### config.mk
export PLATFORM = asap7
export DESIGN_NAME = orange_centroid_tracker
export DESIGN_NICKNAME = d
export VERILOG_FILES = /design/src/rtl/tracker_pkg.sv /design/src/rtl/seq_divider.sv /design/src/rtl/orange_centroid_tracker.sv
export SDC_FILE = /design/constraint.sdc
export NUM_CORES = 1
export LEC_CHECK = 0
export ABC_AREA = 1
export BUFFER_PORTS_ARGS = -buffer_cell BUFx2_ASAP7_75t_R
export CORE_MARGIN = 1.2
export CORE_UTILIZATION = 41
export CORNER = TC
export DETAILED_ROUTE_END_ITERATION = 10
export MAX_ROUTING_LAYER = M5
export SLEW_MARGIN = 20
export SYNTH_ARGS = -nofsm -noshare
export SYNTH_HDL_FRONTEND = slang
export SYNTH_SLANG_ARGS = --single-unit
### constraint.sdc
# times in ps, capacitances in fF
create_clock -name clk -period 1130 [get_ports clk]
set_clock_uncertainty 10 [all_clocks]
set_input_delay 56.5 -clock clk [delete_from_list [all_inputs] [get_ports clk]]
set_output_delay 56.5 -clock clk [all_outputs]
set_load 2 [all_outputs]
### src/rtl/tracker_pkg.sv
// Shared definitions for the orange centroid tracker.
//   - Width constants for the x coordinate, pixel count and coordinate sum.
//   - Direction code enum (the value published on `direction`).
//   - Tracker FSM state enum.
//   - zone_dir(): maps a centroid x to its steering zone.
package tracker_pkg;

  localparam int X_W   = 10;
  localparam int CNT_W = 19;
  localparam int SUM_W = 28;

  typedef enum logic [2:0] {
    DIR_NONE       = 3'd0,
    DIR_HARD_LEFT  = 3'd1,
    DIR_LEFT       = 3'd2,
    DIR_CENTRE     = 3'd3,
    DIR_RIGHT      = 3'd4,
    DIR_HARD_RIGHT = 3'd5
  } dir_e;

  typedef enum logic [1:0] {
    ST_ACC = 2'd0,
    ST_DIV = 2'd1,
    ST_PUB = 2'd2
  } state_e;

  // Five equal-width zones; boundaries are the integer-divided fifths of
  // the active line width.
  function automatic dir_e zone_dir(input logic [X_W-1:0] cx, input int h_active);
    int c;
    c = int'(cx);
    if (c < h_active / 5)          return DIR_HARD_LEFT;
    else if (c < 2 * h_active / 5) return DIR_LEFT;
    else if (c < 3 * h_active / 5) return DIR_CENTRE;
    else if (c < 4 * h_active / 5) return DIR_RIGHT;
    else                           return DIR_HARD_RIGHT;
  endfunction

endpackage

### src/rtl/seq_divider.sv
// Unsigned restoring divider, one quotient bit per clock.
//   clk, rst_n  : clock, asynchronous active-low reset
//   start       : load dividend/divisor and begin (ignored while busy)
//   dividend    : DIVIDEND_W-bit numerator
//   divisor     : DIVISOR_W-bit denominator (zero yields an all-ones quotient)
//   done        : one-cycle pulse once the quotient is final
//   quotient    : result, held until the next start
// The divide takes DIVIDEND_W cycles after the start edge; done is
// registered on the edge of the last iteration.
module seq_divider #(
  parameter int DIVIDEND_W = 28,
  parameter int DIVISOR_W  = 19
) (
  input  logic                  clk,
  input  logic                  rst_n,
  input  logic                  start,
  input  logic [DIVIDEND_W-1:0] dividend,
  input  logic [DIVISOR_W-1:0]  divisor,
  output logic                  done,
  output logic [DIVIDEND_W-1:0] quotient
);

  localparam int IW = $clog2(DIVIDEND_W + 1);

  logic [DIVISOR_W-1:0]  rem_q, rem_d;
  logic [DIVIDEND_W-1:0] quo_q, quo_d;
  logic [DIVISOR_W-1:0]  dvs_q, dvs_d;
  logic [IW-1:0]         iter_q, iter_d;
  logic                  busy_q, busy_d;
  logic                  done_q, done_d;

  // Partial remainder shifted left with the next dividend bit brought in.
  logic [DIVISOR_W:0] shifted;
  logic [DIVISOR_W:0] diff;
  logic               fits;

  always_comb begin
    shifted = {rem_q, quo_q[DIVIDEND_W-1]};
    diff    = shifted - {1'b0, dvs_q};
    fits    = (shifted >= {1'b0, dvs_q});

    rem_d  = rem_q;
    quo_d  = quo_q;
    dvs_d  = dvs_q;
    iter_d = iter_q;
    busy_d = busy_q;
    done_d = 1'b0;

    if (busy_q) begin
      // Restoring step: keep the subtraction only when it does not go negative.
      rem_d  = fits ? diff[DIVISOR_W-1:0] : shifted[DIVISOR_W-1:0];
      quo_d  = {quo_q[DIVIDEND_W-2:0], fits};
      iter_d = iter_q - IW'(1);
      if (iter_q == IW'(1)) begin
        busy_d = 1'b0;
        done_d = 1'b1;
      end
    end else if (start) begin
      rem_d  = '0;
      quo_d  = dividend;
      dvs_d  = divisor;
      iter_d = IW'(DIVIDEND_W);
      busy_d = 1'b1;
    end
  end

  always_ff @(posedge clk or negedge rst_n) begin
    if (!rst_n) begin
      rem_q  <= '0;
      quo_q  <= '0;
      dvs_q  <= '0;
      iter_q <= '0;
      busy_q <= 1'b0;
      done_q <= 1'b0;
    end else begin
      rem_q  <= rem_d;
      quo_q  <= quo_d;
      dvs_q  <= dvs_d;
      iter_q <= iter_d;
      busy_q <= busy_d;
      done_q <= done_d;
    end
  end

  assign done     = done_q;
  assign quotient = quo_q;

endmodule

### src/rtl/orange_centroid_tracker.sv
// Frame-level orange centroid tracker (VGA pixel clock domain).
// Accumulates the count and x-sum of orange pixels over a frame, divides
// at frame end and publishes target-present, steering direction, centroid
// and pixel count once per frame.
//   clk, rst_n      : pixel clock, asynchronous active-low reset
//   active          : visible-pixel qualifier
//   vsync           : vertical sync (active low); its falling edge ends a frame
//   is_orange       : orange mask for the current pixel
//   orange_detected : last frame had >= MIN_PIXELS orange pixels
//   direction       : steering zone code (000 when no target)
//   centroid_x      : centroid of the last detected frame (held otherwise)
//   orange_count    : pixel count of the last completed frame
//   frame_valid     : one-cycle pulse when the outputs above update
//   overrun         : sticky, a frame end arrived while still dividing/publishing
// Build option: define CENTROID_HYST_EN to require a new non-none direction
// on two consecutive frames before `direction` follows it.
module orange_centroid_tracker
  import tracker_pkg::*;
#(
  parameter int H_ACTIVE   = 640,
  parameter int MIN_PIXELS = 200
) (
  input  logic             clk,
  input  logic             rst_n,
  input  logic             active,
  input  logic             vsync,
  input  logic             is_orange,
  output logic             orange_detected,
  output logic [2:0]       direction,
  output logic [X_W-1:0]   centroid_x,
  output logic [CNT_W-1:0] orange_count,
  output logic             frame_valid,
  output logic             overrun
);

  localparam logic [X_W-1:0]   X_MAX   = '1;
  localparam logic [CNT_W-1:0] MIN_CNT = CNT_W'(MIN_PIXELS);
  localparam int               CX_MAX  = (H_ACTIVE - 1 > 1023) ? 1023 : H_ACTIVE - 1;
  localparam logic [SUM_W-1:0] CX_LIM  = SUM_W'(CX_MAX);

  logic             vsync_q;
  logic [X_W-1:0]   x_q, x_d;
  logic [CNT_W-1:0] cnt_q, cnt_d;
  logic [SUM_W-1:0] sum_q, sum_d;
  logic [CNT_W-1:0] snap_cnt_q, snap_cnt_d;
  logic             fe_pend_q, fe_pend_d;
  state_e           state_q, state_d;
  logic             det_q, det_d;
  dir_e             dir_q, dir_d;
  logic [X_W-1:0]   cx_q, cx_d;
  logic [CNT_W-1:0] ocnt_q, ocnt_d;
  logic             fv_q, fv_d;
  logic             ovr_q, ovr_d;
`ifdef CENTROID_HYST_EN
  dir_e             pend_q, pend_d;
`endif

  logic             frame_end;
  logic             pix;
  logic             accept;
  logic             div_start;
  logic             div_done;
  logic [SUM_W-1:0] quo;
  logic [X_W-1:0]   cx_clamp;
  logic [SUM_W:0]   sum_wide;
  logic [CNT_W-1:0] cnt_inc;
  logic [SUM_W-1:0] sum_inc;
  dir_e             res_dir;

  assign frame_end = vsync_q & ~vsync;
  assign pix       = active & is_orange;
  // Only a frame end seen while idle is processed; others count as overrun.
  assign accept    = frame_end & (state_q == ST_ACC);
  // The divider launches straight off the live accumulators on the frame-end
  // edge (its operand registers are the sum snapshot); the FSM makes the same
  // decision one cycle later from the registered count snapshot.
  assign div_start = accept & (cnt_q >= MIN_CNT);

  seq_divider #(
    .DIVIDEND_W (SUM_W),
    .DIVISOR_W  (CNT_W)
  ) u_div (
    .clk      (clk),
    .rst_n    (rst_n),
    .start    (div_start),
    .dividend (sum_q),
    .divisor  (cnt_q),
    .done     (div_done),
    .quotient (quo)
  );

  // Pixel x counter and saturating accumulators.
  always_comb begin
    x_d      = active ? ((x_q == X_MAX) ? x_q : x_q + X_W'(1)) : '0;
    cnt_inc  = (cnt_q == '1) ? cnt_q : cnt_q + CNT_W'(1);
    sum_wide = {1'b0, sum_q} + {{(SUM_W + 1 - X_W){1'b0}}, x_q};
    sum_inc  = sum_wide[SUM_W] ? '1 : sum_wide[SUM_W-1:0];

    if (frame_end) begin
      // The pixel on the frame-end cycle already belongs to the new frame.
      cnt_d = pix ? CNT_W'(1) : '0;
      sum_d = pix ? {{(SUM_W - X_W){1'b0}}, x_q} : '0;
    end else begin
      cnt_d = pix ? cnt_inc : cnt_q;
      sum_d = pix ? sum_inc : sum_q;
    end

    snap_cnt_d = accept ? cnt_q : snap_cnt_q;
    fe_pend_d  = accept;
    ovr_d      = ovr_q | (frame_end & (state_q != ST_ACC));
  end

  // Quotient clamped into the visible line range.
  always_comb begin
    cx_clamp = (quo > CX_LIM) ? CX_LIM[X_W-1:0] : quo[X_W-1:0];
  end

  // FSM next state and publish logic.
  always_comb begin
    state_d = state_q;
    det_d   = det_q;
    dir_d   = dir_q;
    cx_d    = cx_q;
    ocnt_d  = ocnt_q;
    fv_d    = 1'b0;
    res_dir = DIR_NONE;
`ifdef CENTROID_HYST_EN
    pend_d  = pend_q;
`endif

    unique case (state_q)
      ST_ACC: begin
        if (fe_pend_q) state_d = (snap_cnt_q >= MIN_CNT) ? ST_DIV : ST_PUB;
      end
      ST_DIV: begin
        if (div_done) state_d = ST_PUB;
      end
      ST_PUB: begin
        state_d = ST_ACC;
        fv_d    = 1'b1;
        ocnt_d  = snap_cnt_q;
        if (snap_cnt_q >= MIN_CNT) begin
          det_d   = 1'b1;
          cx_d    = cx_clamp;
          res_dir = zone_dir(cx_clamp, H_ACTIVE);
        end else begin
          det_d   = 1'b0;
          res_dir = DIR_NONE;
        end
`ifdef CENTROID_HYST_EN
        // A none result is published at once; a new direction must repeat.
        if (res_dir == DIR_NONE) begin
          dir_d  = DIR_NONE;
          pend_d = DIR_NONE;
        end else if (res_dir == dir_q) begin
          pend_d = DIR_NONE;
        end else if (res_dir == pend_q) begin
          dir_d  = res_dir;
          pend_d = DIR_NONE;
        end else begin
          pend_d = res_dir;
        end
`else
        dir_d = res_dir;
`endif
      end
      default: state_d = ST_ACC;
    endcase
  end

  always_ff @(posedge clk or negedge rst_n) begin
    if (!rst_n) begin
      vsync_q    <= 1'b0;
      x_q        <= '0;
      cnt_q      <= '0;
      sum_q      <= '0;
      snap_cnt_q <= '0;
      fe_pend_q  <= 1'b0;
      state_q    <= ST_ACC;
      det_q      <= 1'b0;
      dir_q      <= DIR_NONE;
      cx_q       <= '0;
      ocnt_q     <= '0;
      fv_q       <= 1'b0;
      ovr_q      <= 1'b0;
`ifdef CENTROID_HYST_EN
      pend_q     <= DIR_NONE;
`endif
    end else begin
      vsync_q    <= vsync;
      x_q        <= x_d;
      cnt_q      <= cnt_d;
      sum_q      <= sum_d;
      snap_cnt_q <= snap_cnt_d;
      fe_pend_q  <= fe_pend_d;
      state_q    <= state_d;
      det_q      <= det_d;
      dir_q      <= dir_d;
      cx_q       <= cx_d;
      ocnt_q     <= ocnt_d;
      fv_q       <= fv_d;
      ovr_q      <= ovr_d;
`ifdef CENTROID_HYST_EN
      pend_q     <= pend_d;
`endif
    end
  end

  assign orange_detected = det_q;
  assign direction       = dir_q;
  assign centroid_x      = cx_q;
  assign orange_count    = ocnt_q;
  assign frame_valid     = fv_q;
  assign overrun         = ovr_q;

endmodule
==> out/results.txt, run 1 <==
Area contributors post-synth - DFFASRHQNx1 42%, NOR2x1 8.6%, NAND2x1 7.2%
Root Driver - BUFx4
count of different cell masters after synthesis - 37
clock-pin slew of the registers on the worst-case setup and hold paths - 19 ps
min Tclk post-route - 578 ps
pwr dens - 4670 nW/µm²
post-synthesis register bit count - 188
Post-CTS Resized - 0
RSZ-0062 raised after global routing - no
Net Switching - 0.392 mW
Avg WL per Cell - 2.03 µm
outcome - finished clean
Final Power - 0.889 mW
vias in the first global route - 10,281
VDD IR-drop max - 2030 µV
fmax - 1730 MHz
share of cells above drive strength 1 - 0.164
Die Ht - 22.8 µm
Clock Path Buffers - 2
clock group share of total power - 0.173
maxcap violations - 0
CP max FO - 40
CTS H-tree lvls - 4
Pleak - 131 nW
GRT Overall Usage - 0.102
Num CTS Buffers - 17
area grow syn2layout - 11.3%
PortBufs - 39
CP required - 1188 ps
Synth Warn # - 1
Async S/R FF share, synth - 1.00
routed vias - 11,192
WP data arrival - 636 ps
Worst slew margin - 0.274
HPWL after detailed placement - 2440 µm
Flop pwr share - 0.300
Total Wirelength - 3350 µm
worst hold margin - 6.59 ps
first-pass GRT wire length - 5370 µm
# IOs - 40
highest routed layer - M5
main combinational cell family by area after synthesis - simple AND/OR/NAND/NOR gates
Die Area - 521 µm²
fin. max-slew vios - 0
endpoints failing setup - 0
site row count - 75
Die W - 22.8 µm
pin count of the biggest net entering global routing - 96
nets - 1,496
Iter 0 DRT Violations - 294
M4 wire len - 173 µm
Final GP Congestion - 0.611
post-synthesis adder-cell area fraction - 0.00316
post-synth top area share - 0.417
Syn Inst Count - 1,268
vias per cell - 6.77
WL M3 - 1770 µm
Compound-Gate Fraction of Synth Area - 0.216
post-synth top area cell - DFFASRHQNx1
Main synth FF type - DFFASRHQNx1
TritonCTS clock tree - built
CP Class - register to register
final hold vios - 0
GR Overflow Total - 0
CTS Sinks - 188
core footprint - 412 µm²
Mapped Area - 171 µm²
period utilization - 0.512
internal power - 0.496 mW
initial core utilization - 0.415
post-synthesis sequential area ratio - 0.417
xor/xnor cell area share of the yosys netlist - 0.0638
simple logic cell fraction of the synthesized area - 0.228
TNS Setup - 0 ps
crit path capture type - register
drc violations - 0
CP startpoint kind - register
First-pass DRT Iterations - 4
Worst-Skew Late Latency - 90 ps
post-route ant nets - 0
Worst-Margin Slew - 232 ps
Hold Crit Class - primary input to asynchronous set/reset pin
Mean Syn Cell Area - 0.135 µm²
Sw Share - 0.441
Gate power share - 0.527
DRT M2 WL - 1380 µm
number of diodes - 0
[flip-flops by register name, indices dropped and copies added, names as in the netlist]
register,cells
u_div.iter_q,5
sum_q,28
u_div.busy_q,1
orange_count,19
u_div.rem_q,19
overrun,1
u_div.done,1
frame_valid,1
snap_cnt_q,19
vsync_q,1
orange_detected,1
x_q,10
direction,3
state_q,2
u_div.quotient,28
u_div.dvs_q,19
cnt_q,19
centroid_x,10
fe_pend_q,1
[power groups by stage]
stage	registers [mW]	logic, mW	clock network (mW)
CTS	0.267	0.469	0.156
detailed placement	0.270	0.468	0
floorplan	0.260	0.419	0
finish	0.266	0.468	0.154
global route	0.270	0.492	0.162
global placement	0.271	0.466	0
[cell families after synthesis]
family	count (synthesis)
and+or+nand+nor	428
AOI/OAI and AO/OA	338
buffers and inverters	242
DFF	188
xor gates and xnor gates	68
adders and majority gates	3
other	1
[cell usage in the layout, fill, tap and decap left out, drive strengths merged, types with 3 or more instances in the layout]
cell       synthesis  routed
INV              200     213
DFFASRHQN        188     188
TIEHI              1     188
NOR2             168     168
NAND2            143     143
AO21             121     121
OAI21             87      87
BUF               42      75
AOI21             53      53
XOR2              47      47
AND2              45      45
OA21              28      28
AND3              27      27
AO221             21      21
XNOR2             21      21
AND4              16      16
OAI22             13      13
OR3                9       9
AOI22              7       7
NOR3               7       7
OA22               4       4
NAND3              4       4
AND5               3       3
OR4                3       3
AOI211             3       3
[per-layer routing]
metal / vias up / GRT usage
M7: - / -
M6: 0 / -
M5: 0 / 0.0110
M4: 45 / 0.0184
M3: 382 / 0.166
M2: 6438 / 0.186
M1: 4327 / -
[metrics by stage]
step | utilization | instances | area [µm²] | setup slack [ps]
finish | 0.461 | 1652 | 190 | 552
CTS | 0.459 | 1647 | 189 | 552
floorplan | - | 1455 | 179 | 722
detailed placement | 0.446 | 1610 | 184 | 540
global placement | 0.446 | 1610 | 184 | 540
global route | 0.461 | 1652 | 190 | 531
[repair_timing]
action / CTS / global route
setup buffers: 0 / 0
hold buffers: 5 / 3
hold endpoints to repair: 44 / 18
[Yosys cell counts (2+ instances only)]
library cell,count
OR4x1,3
BUFx6f,3
DFFASRHQNx1,188
AND3x1,27
XOR2x2,47
FAx1,2
BUFx2,35
AO21x1,121
OAI21x1,87
INVx2,4
AO221x1,21
OA21x2,28
NAND2x1,140
OR3x1,9
AND2x2,45
AOI22x1,7
OR2x2,2
INVx1,195
AOI211x1,3
AOI21x1,53
NOR2x1,168
OAI22x1,13
OA22x2,4
NAND2x2,3
XNOR2x2,21
AND5x1,3
NAND3x1,4
NOR3x1,6
BUFx3,3
AND4x1,16
[critical path, stage by stage, from the launching register on]
cell and delay, ps:
DFFASRHQNx1 59, NOR2x1 36, INVx2 40, NOR2x1 17, BUFx3 59, INVx1 25
AOI21x1 33, NOR2x1 16, BUFx3 60, INVx1 106, AND3x1 51, NOR2x1 13
NAND2x1 15
[final timing paths]
kind                                                 from                              to  slack [ps]  depth (start not counted)
worst max-delay path                    vsync_q$_DFF_PN0_     u_div.iter_q[2]$_DFFE_PN0P_         552                         12
worst min-delay path                                rst_n  u_div.quotient[19]$_DFFE_PN0P_           7                          4
worst max register to register          vsync_q$_DFF_PN0_     u_div.iter_q[2]$_DFFE_PN0P_         552                         12
worst min register to register  centroid_x[1]$_DFFE_PN0P_       centroid_x[1]$_DFFE_PN0P_          46                          1
max in group asynchronous                           rst_n              x_q[5]$_DFFE_PN0P_         944                          6
min in group clk                                   active              x_q[9]$_DFFE_PN0P_           8                          3
[cell type report]
cell class | count | area (µm²)
Fill cell | 2153 | 222
Multi-Input combinational cell | 837 | 87.4
Sequential cell | 188 | 71.3
Inverter | 200 | 8.84
Tie cell | 188 | 8.22
Timing Repair Buffer | 57 | 4.99
Tap cell | 150 | 4.37
Clock buffer | 18 | 3.54
Clock inverter | 14 | 1.60
(Power assumes the default switching activity.)
==> run 2, diff against run 1 <==
==> constraint.sdc (replaced) <==
# times in ps, capacitances in fF
create_clock -name clk -period 550 [get_ports clk]
set_clock_uncertainty 10 [all_clocks]
set_input_delay 27.5 -clock clk [delete_from_list [all_inputs] [get_ports clk]]
set_output_delay 27.5 -clock clk [all_outputs]
set_load 2 [all_outputs]
==> out/results.txt, run 2 (synthesized netlist as in run 1, its figures left out) <==
Clock Path Buffers - 2 (unchanged)
GR Overflow Total - 0 (unchanged)
post-route ant nets - 0 (unchanged)
TNS Setup - 0 ps (unchanged)
clock-pin slew of the registers on the worst-case setup and hold paths - 19 ps (about the same)
area grow syn2layout - 11.6% (was 11.3%)
endpoints failing setup - 0 (unchanged)
Num CTS Buffers - 17 (unchanged)
Die Area - 521 µm² (unchanged)
CP required - 609 ps (was 1188 ps)
share of cells above drive strength 1 - 0.170 (was 0.164)
Placed Instance Area - 184 µm² (about the same)
maxcap violations - 0 (unchanged)
Post-CTS Resized - 0 (unchanged)
VDD IR-drop max - 4290 µV (was 2030 µV)
Iter 0 DRT Violations - 270 (was 294)
RSZ-0062 raised after global routing - no (unchanged)
core footprint - 412 µm² (unchanged)
outcome - finished, violations left (was finished clean)
CTS Sinks - 188 (unchanged)
final std cell area, no fill - 191 µm² (was 190 µm²)
GRT Overall Usage - 0.102 (about the same)
Total Wirelength - 3330 µm (was 3350 µm)
fin. max-slew vios - 0 (unchanged)
crit path capture type - register (unchanged)
WP data arrival - 502 ps (was 636 ps)
pwr dens - 9530 nW/µm² (was 4670 nW/µm²)
Worst slew margin - 0.0296 (was 0.274)
Worst-Skew Late Latency - 89 ps (was 90 ps)
Reg2Reg Setup Slack - 106 ps (was 552 ps)
worst hold margin - -10.5 ps (was 6.59 ps)
multi-input logic area - 87.4 µm² (unchanged)
site row count - 75 (unchanged)
register area - 71.3 µm² (unchanged)
vias per cell - 6.69 (was 6.77)
HPWL after detailed placement - 2420 µm (was 2440 µm)
commonest non-fill, non-tap cell in the layout - INVx1 (unchanged)
number of diodes - 0 (unchanged)
CTS H-tree lvls - 4 (unchanged)
critical-path cell list - INVx1 > NOR2x1 > FAx1 > NAND2x1 > AOI21x1 > NAND2x1 > AOI21x1 > OAI21x1 > NAND2x2 > BUFx3 > OA21x2 > AO21x1 (was NOR2x1 > INVx2 > NOR2x1 > BUFx3 > INVx1 > AOI21x1 > NOR2x1 > BUFx3 > INVx1 > AND3x1 > NOR2x1 > NAND2x1)
CP max FO - 18 (was 40)
crit-path max cell delay - 76 ps (was 106 ps)
TritonCTS clock tree - built (unchanged)
first-pass GRT wire length - 5350 µm (was 5370 µm)
Hold Crit Class - primary input to asynchronous set/reset pin (unchanged)
vias in the first global route - 10,484 (was 10,281)
CP startpoint kind - register (unchanged)
CP Class - register to register (unchanged)
min Tclk post-route - 444 ps (was 578 ps)
Pleak - 131 nW (about the same)
Avg WL per Cell - 2.00 µm (was 2.03 µm)
most frequent cells in the layout - 195 x INVx1, 188 x DFFASRHQNx1, 188 x TIEHIx1 (unchanged)
number of buffers and inverters on the critical path - 2 (was 5)
initial core utilization - 0.415 (unchanged)
Die W - 22.8 µm (unchanged)
failing checks - negative hold slack
Final Power - 1.82 mW (was 0.889 mW)
First-pass DRT Iterations - 4 (unchanged)
PortBufs - 39 (unchanged)
# IOs - 40 (unchanged)
pin count of the biggest net entering global routing - 110 (was 96)
drc violations - 0 (unchanged)
Worst-Margin Slew - 311 ps (was 232 ps)
Root Driver - BUFx4 (unchanged)
Final GP Congestion - 0.602 (was 0.611)
nets - 1,508 (was 1,496)
slowest CP cell - DFFASRHQNx1 (was INVx1)
routed vias - 11,127 (was 11,192)
Die Ht - 22.8 µm (unchanged)
final hold vios - 3 (was 0)
period utilization - 0.807 (was 0.512)
critical path's top delay family - compound AO/OA/AOI/OAI gates (was buffers and inverters)
Fill cells - 2,215 (was 2,153)
fmax - 2250 MHz (was 1730 MHz)
[run 2: cell count changes in the layout (fill, tap and decap cells not counted), moves of 3 or more]
cell,change
INVx3,+3
BUFx2,+6
INVx4,-4
BUFx3,+8
[run 2: where the power goes]
group,internal (mW),switching (mW)
sequential,0.443,0.102
clock,0.148,0.166
combinational,0.431,0.528
[run 2: repair_timing]
| item | CTS | global route |
|---|---|---|
| endpoints found under the hold margin | 43 | 0 |
| setup buffers | 0 | 0 |
| hold buffers | 14 | 0 |
[run 2: metrics by stage]
stage / std cells / setup WS, ps / hold slack (ps) / util
6_report: 1664 / 106 / -10.5 / 0.463
5_1_grt: 1664 / 87.1 / 1.47 / 0.463
4_1_cts: 1664 / 106 / 1.35 / 0.463
3_5_place_dp: 1618 / 110 / 25.0 / 0.447
3_3_place_gp: 1618 / 120 / 24.8 / 0.447
2_1_floorplan: 1455 / 142 / -3.66 / -
[run 2: area by class of cell]
type | count | share of cell area
sequential | 188 | 0.374
multi-input combinational | 837 | 0.458
tie | 188 | 0.0431
inverter | 200 | 0.0463
tap | 150 | 0.0229
clock buffer | 18 | 0.0186
timing repair buffer | 69 | 0.0281
clock inverter | 14 | 0.00948
[run 2: per-layer routing]
layer / track usage / share of wire / vias to the layer above / wire length (µm)
M5: 0.0109 / 0.0099 / 0 / 33
M2: 0.181 / 0.41 / 6371 / 1350
M4: 0.0176 / 0.051 / 49 / 169
M6: - / 0 / 0 / 0
M3: 0.169 / 0.53 / 356 / 1770
M7: - / 0 / - / 0
M1: - / - / 4351 / -
[run 2: final timing paths]
check | from | endpoint | cells after the start
worst max register to register | u_div.quotient[27]$_DFFE_PN0P_ | u_div.rem_q[3]$_DFFE_PN0P_ | 12
min in group clk | is_orange | sum_q[1]$_DFFE_PN0P_ | 5
max in group asynchronous | rst_n | vsync_q$_DFF_PN0_ | 5
worst max-delay path | u_div.quotient[27]$_DFFE_PN0P_ | u_div.rem_q[3]$_DFFE_PN0P_ | 12
worst min-delay path | rst_n | u_div.rem_q[7]$_DFFE_PN0P_ | 5
worst min register to register | centroid_x[1]$_DFFE_PN0P_ | centroid_x[1]$_DFFE_PN0P_ | 1
[run 2: worst reg2reg max path, stage delays in order (launching register included)]
cell and delay, ps:
DFFASRHQNx1 76, INVx1 32, NOR2x1 31, FAx1 42
NAND2x1 17, AOI21x1 23, NAND2x1 20, AOI21x1 23
OAI21x1 32, NAND2x2 22, BUFx3 44, OA21x2 34
AO21x1 18
==> run 3, diff against run 2 <==
--- a/config.mk
+++ b/config.mk
@@ -5,7 +5,7 @@
 export SDC_FILE = /design/constraint.sdc
 export NUM_CORES = 1
 export LEC_CHECK = 0
-export ABC_AREA = 1
+export ABC_AREA = 0
 export BUFFER_PORTS_ARGS = -buffer_cell BUFx2_ASAP7_75t_R
 export CORE_MARGIN = 1.2
 export CORE_UTILIZATION = 41
==> constraint.sdc (replaced) <==
# times in ps, capacitances in fF
create_clock -name clk -period 360 [get_ports clk]
set_clock_uncertainty 10 [all_clocks]
set_input_delay 18 -clock clk [delete_from_list [all_inputs] [get_ports clk]]
set_output_delay 18 -clock clk [all_outputs]
set_load 2 [all_outputs]
==> out/results.txt, run 3 <==
drc violations - 0 (unchanged)
Clock Path Buffers - 2 (unchanged)
routed vias - 12,152 (was 11,127)
VDD IR-drop max - 5320 µV (was 4290 µV)
post-route ant nets - 0 (unchanged)
# IOs - 40 (unchanged)
Total Wirelength - 3530 µm (was 3330 µm)
Area contributors post-synth - DFFASRHQNx1 43%, NAND2x1 5.7%, AO21x1 4.3% (was DFFASRHQNx1 42%, NOR2x1 8.6%, NAND2x1 7.2%)
CP max FO - 5 (was 18)
Mapped Area - 165 µm² (was 171 µm²)
PnR worst setup slack - -57.8 ps (was 106 ps)
CP Class - register to register (unchanged)
Die W - 22.4 µm (was 22.8 µm)
failing checks - negative setup slack (was negative hold slack)
multi-input logic area - 82.7 µm² (was 87.4 µm²)
PortBufs - 39 (unchanged)
critical path's top delay family - compound AO/OA/AOI/OAI gates (unchanged)
post-synthesis register bit count - 188 (unchanged)
core footprint - 394 µm² (was 412 µm²)
count of different cell masters after synthesis - 41 (was 37)
GR Overflow Total - 0 (unchanged)
main combinational cell family by area after synthesis - compound AO/OA/AOI/OAI gates (was simple AND/OR/NAND/NOR gates)
HPWL after detailed placement - 2540 µm (was 2420 µm)
CTS Sinks - 188 (unchanged)
crit path capture type - register (unchanged)
Compound-Gate Fraction of Synth Area - 0.225 (was 0.216)
area grow syn2layout - 22.3% (was 11.6%)
Fill cells - 2,066 (was 2,215)
Syn Inst Count - 1,180 (was 1,268)
Root Driver - BUFx4 (unchanged)
TNS Setup - -2695 ps (was 0 ps)
Worst slew margin - 0.640 (was 0.0296)
vias in the first global route - 11,096 (was 10,484)
crit-path max cell delay - 64 ps (was 76 ps)
post-synthesis sequential area ratio - 0.433 (was 0.417)
clock-pin slew of the registers on the worst-case setup and hold paths - 18 ps (was 19 ps)
number of buffers and inverters on the critical path - 2 (unchanged)
period utilization - 1.16 (was 0.807)
site row count - 73 (was 75)
outcome - finished, violations left (unchanged)
pin count of the biggest net entering global routing - 69 (was 110)
fin. max-slew vios - 0 (unchanged)
Die Ht - 22.4 µm (was 22.8 µm)
most frequent cells in the layout - 188 x DFFASRHQNx1, 188 x TIEHIx1, 172 x BUFx3 (was 195 x INVx1, 188 x DFFASRHQNx1, 188 x TIEHIx1)
share of cells above drive strength 1 - 0.357 (was 0.170)
post-synthesis adder-cell area fraction - 0.0136 (was 0.00316)
min Tclk post-route - 418 ps (was 444 ps)
Final GP Congestion - 0.643 (was 0.602)
CP most frequent cell - MAJx2
post-synth top area cell - DFFASRHQNx1 (unchanged)
Synth Warn # - 1 (unchanged)
pwr dens - 15,100 nW/µm² (was 9530 nW/µm²)
Worst-Skew Late Latency - 89 ps (about the same)
CP startpoint kind - register (unchanged)
RSZ-0062 raised after global routing - yes (was no)
Mean Syn Cell Area - 0.140 µm² (was 0.135 µm²)
maxcap violations - 0 (unchanged)
Hold Crit Class - primary input to register (was primary input to asynchronous set/reset pin)
Avg WL per Cell - 2.04 µm (was 2.00 µm)
endpoints failing setup - 69 (was 0)
simple logic cell fraction of the synthesized area - 0.205 (was 0.228)
Num CTS Buffers - 17 (unchanged)
Iter 0 DRT Violations - 258 (was 270)
WP data arrival - 470 ps (was 502 ps)
First-pass DRT Iterations - 4 (unchanged)
Main synth FF type - DFFASRHQNx1 (unchanged)
vias per cell - 7.02 (was 6.69)
register area - 71.3 µm² (unchanged)
Worst-Margin Slew - 115 ps (was 311 ps)
TritonCTS clock tree - built (unchanged)
Pleak - 165 nW (was 131 nW)
number of diodes - 0 (unchanged)
top cells by count, synth - 188 x DFFASRHQNx1, 151 x INVx1, 108 x NAND2x1, 80 x AO21x1, 75 x AND3x1 (was 195 x INVx1, 188 x DFFASRHQNx1, 168 x NOR2x1, 140 x NAND2x1, 121 x AO21x1)
critical-path cell list - INVx2 > AND2x4 > FAx1 > INVx1 > MAJx2 > MAJx2 > OA221x2 > AOI21x1 > OA21x2 > AND4x1 > XNOR2x2 > OAI22x1 (was INVx1 > NOR2x1 > FAx1 > NAND2x1 > AOI21x1 > NAND2x1 > AOI21x1 > OAI21x1 > NAND2x2 > BUFx3 > OA21x2 > AO21x1)
xor/xnor cell area share of the yosys netlist - 0.0526 (was 0.0638)
nets - 1,579 (was 1,508)
count leader, synth - DFFASRHQNx1 (was INVx1)
GRT Overall Usage - 0.111 (was 0.102)
first-pass GRT wire length - 5610 µm (was 5350 µm)
final hold vios - 0 (was 3)
CP required - 413 ps (was 609 ps)
fmax - 2390 MHz (was 2250 MHz)
slowest CP cell - DFFASRHQNx1 (unchanged)
Async S/R FF share, synth - 1.00 (unchanged)
Die Area - 504 µm² (was 521 µm²)
CTS H-tree lvls - 4 (unchanged)
post-synth top area share - 0.433 (was 0.417)
initial core utilization - 0.418 (was 0.415)
worst hold margin - 6.30 ps (was -10.5 ps)
-- run 3: cell count changes after synthesis, sizes merged, moves of 39 or more --
cell / change
OA211: +52
INV: -49
NOR2: -142
AO21: -41
OAI21: -54
OR3: +39
AND3: +48
-- run 3: path summary, 6_finish.rpt --
check / from / to / slack, ps / depth (start not counted)
max: u_div.dvs_q[0]$_DFFE_PN0P_ / u_div.rem_q[13]$_DFFE_PN0P_ / -58 / 12
min: active / x_q[5]$_DFFE_PN0P_ / 6 / 5
max reg2reg: u_div.dvs_q[0]$_DFFE_PN0P_ / u_div.rem_q[13]$_DFFE_PN0P_ / -58 / 12
min reg2reg: overrun$_DFF_PN0_ / overrun$_DFF_PN0_ / 46 / 1
max in group asynchronous: rst_n / cnt_q[17]$_DFFE_PN0P_ / 273 / 7
min in group asynchronous: rst_n / u_div.rem_q[16]$_DFFE_PN0P_ / 15 / 6
-- run 3: cell families after synthesis --
group	after synthesis
AOI/OAI and AO/OA	328
xor gates and xnor gates	54
adders and majority gates	16
buffers and inverters	218
DFF	188
other	1
and+or+nand+nor	375
-- run 3: power by group --
group	internal [mW]	switching (mW)	total, mW
Clock	0.250	0.234	0.484
Combinational	0.862	0.743	1.61
Sequential	0.796	0.161	0.957
-- run 3: area by class of cell --
type | instances | area share
tap | 146 | 0.0211
clock buffer | 25 | 0.0214
timing repair buffer | 252 | 0.115
inverter | 151 | 0.0332
tie | 188 | 0.0408
clock inverter | 7 | 0.00427
multi-input combinational | 774 | 0.411
sequential | 188 | 0.354
-- run 3: per-layer routing --
metal  vias up  wire length, µm  GRT usage
M2        7007             1410      0.196
M3         475             1860      0.186
M5           0               41     0.0130
M1        4627                -          -
M6           0                0          -
M4          43              224     0.0177
M7           -                0          -
-- run 3: worst register-to-register path, stage delays in order, from the launching register on --
cell	delay, ps
DFFASRHQNx1	64
INVx2	12
AND2x4	22
FAx1	25
INVx1	16
MAJx2	29
MAJx2	30
OA221x2	39
AOI21x1	23
OA21x2	38
AND4x1	36
XNOR2x2	37
OAI22x1	13
-- run 3: through the flow --
stage | utilization | setup slack [ps] | instances | total power [mW] | instance area (µm²)
2_1_floorplan | - | -93.8 | 1367 | 2.15 | 174
5_1_grt | 0.511 | -72.2 | 1731 | 3.16 | 201
4_1_cts | 0.508 | -60.5 | 1722 | 3.04 | 200
3_3_place_gp | 0.485 | -63.9 | 1656 | 2.50 | 191
3_5_place_dp | 0.485 | -69.0 | 1656 | 2.51 | 191
6_report | 0.511 | -57.8 | 1731 | 3.05 | 201
-- run 3: timing repair --
action / CTS / global route
pin swaps: 49 / 23
hold endpoints to repair: 85 / 0
setup buffers: 21 / 10
cloned: 1 / 0
endpoints found under the setup margin: 70 / 95
hold buffers: 15 / 0
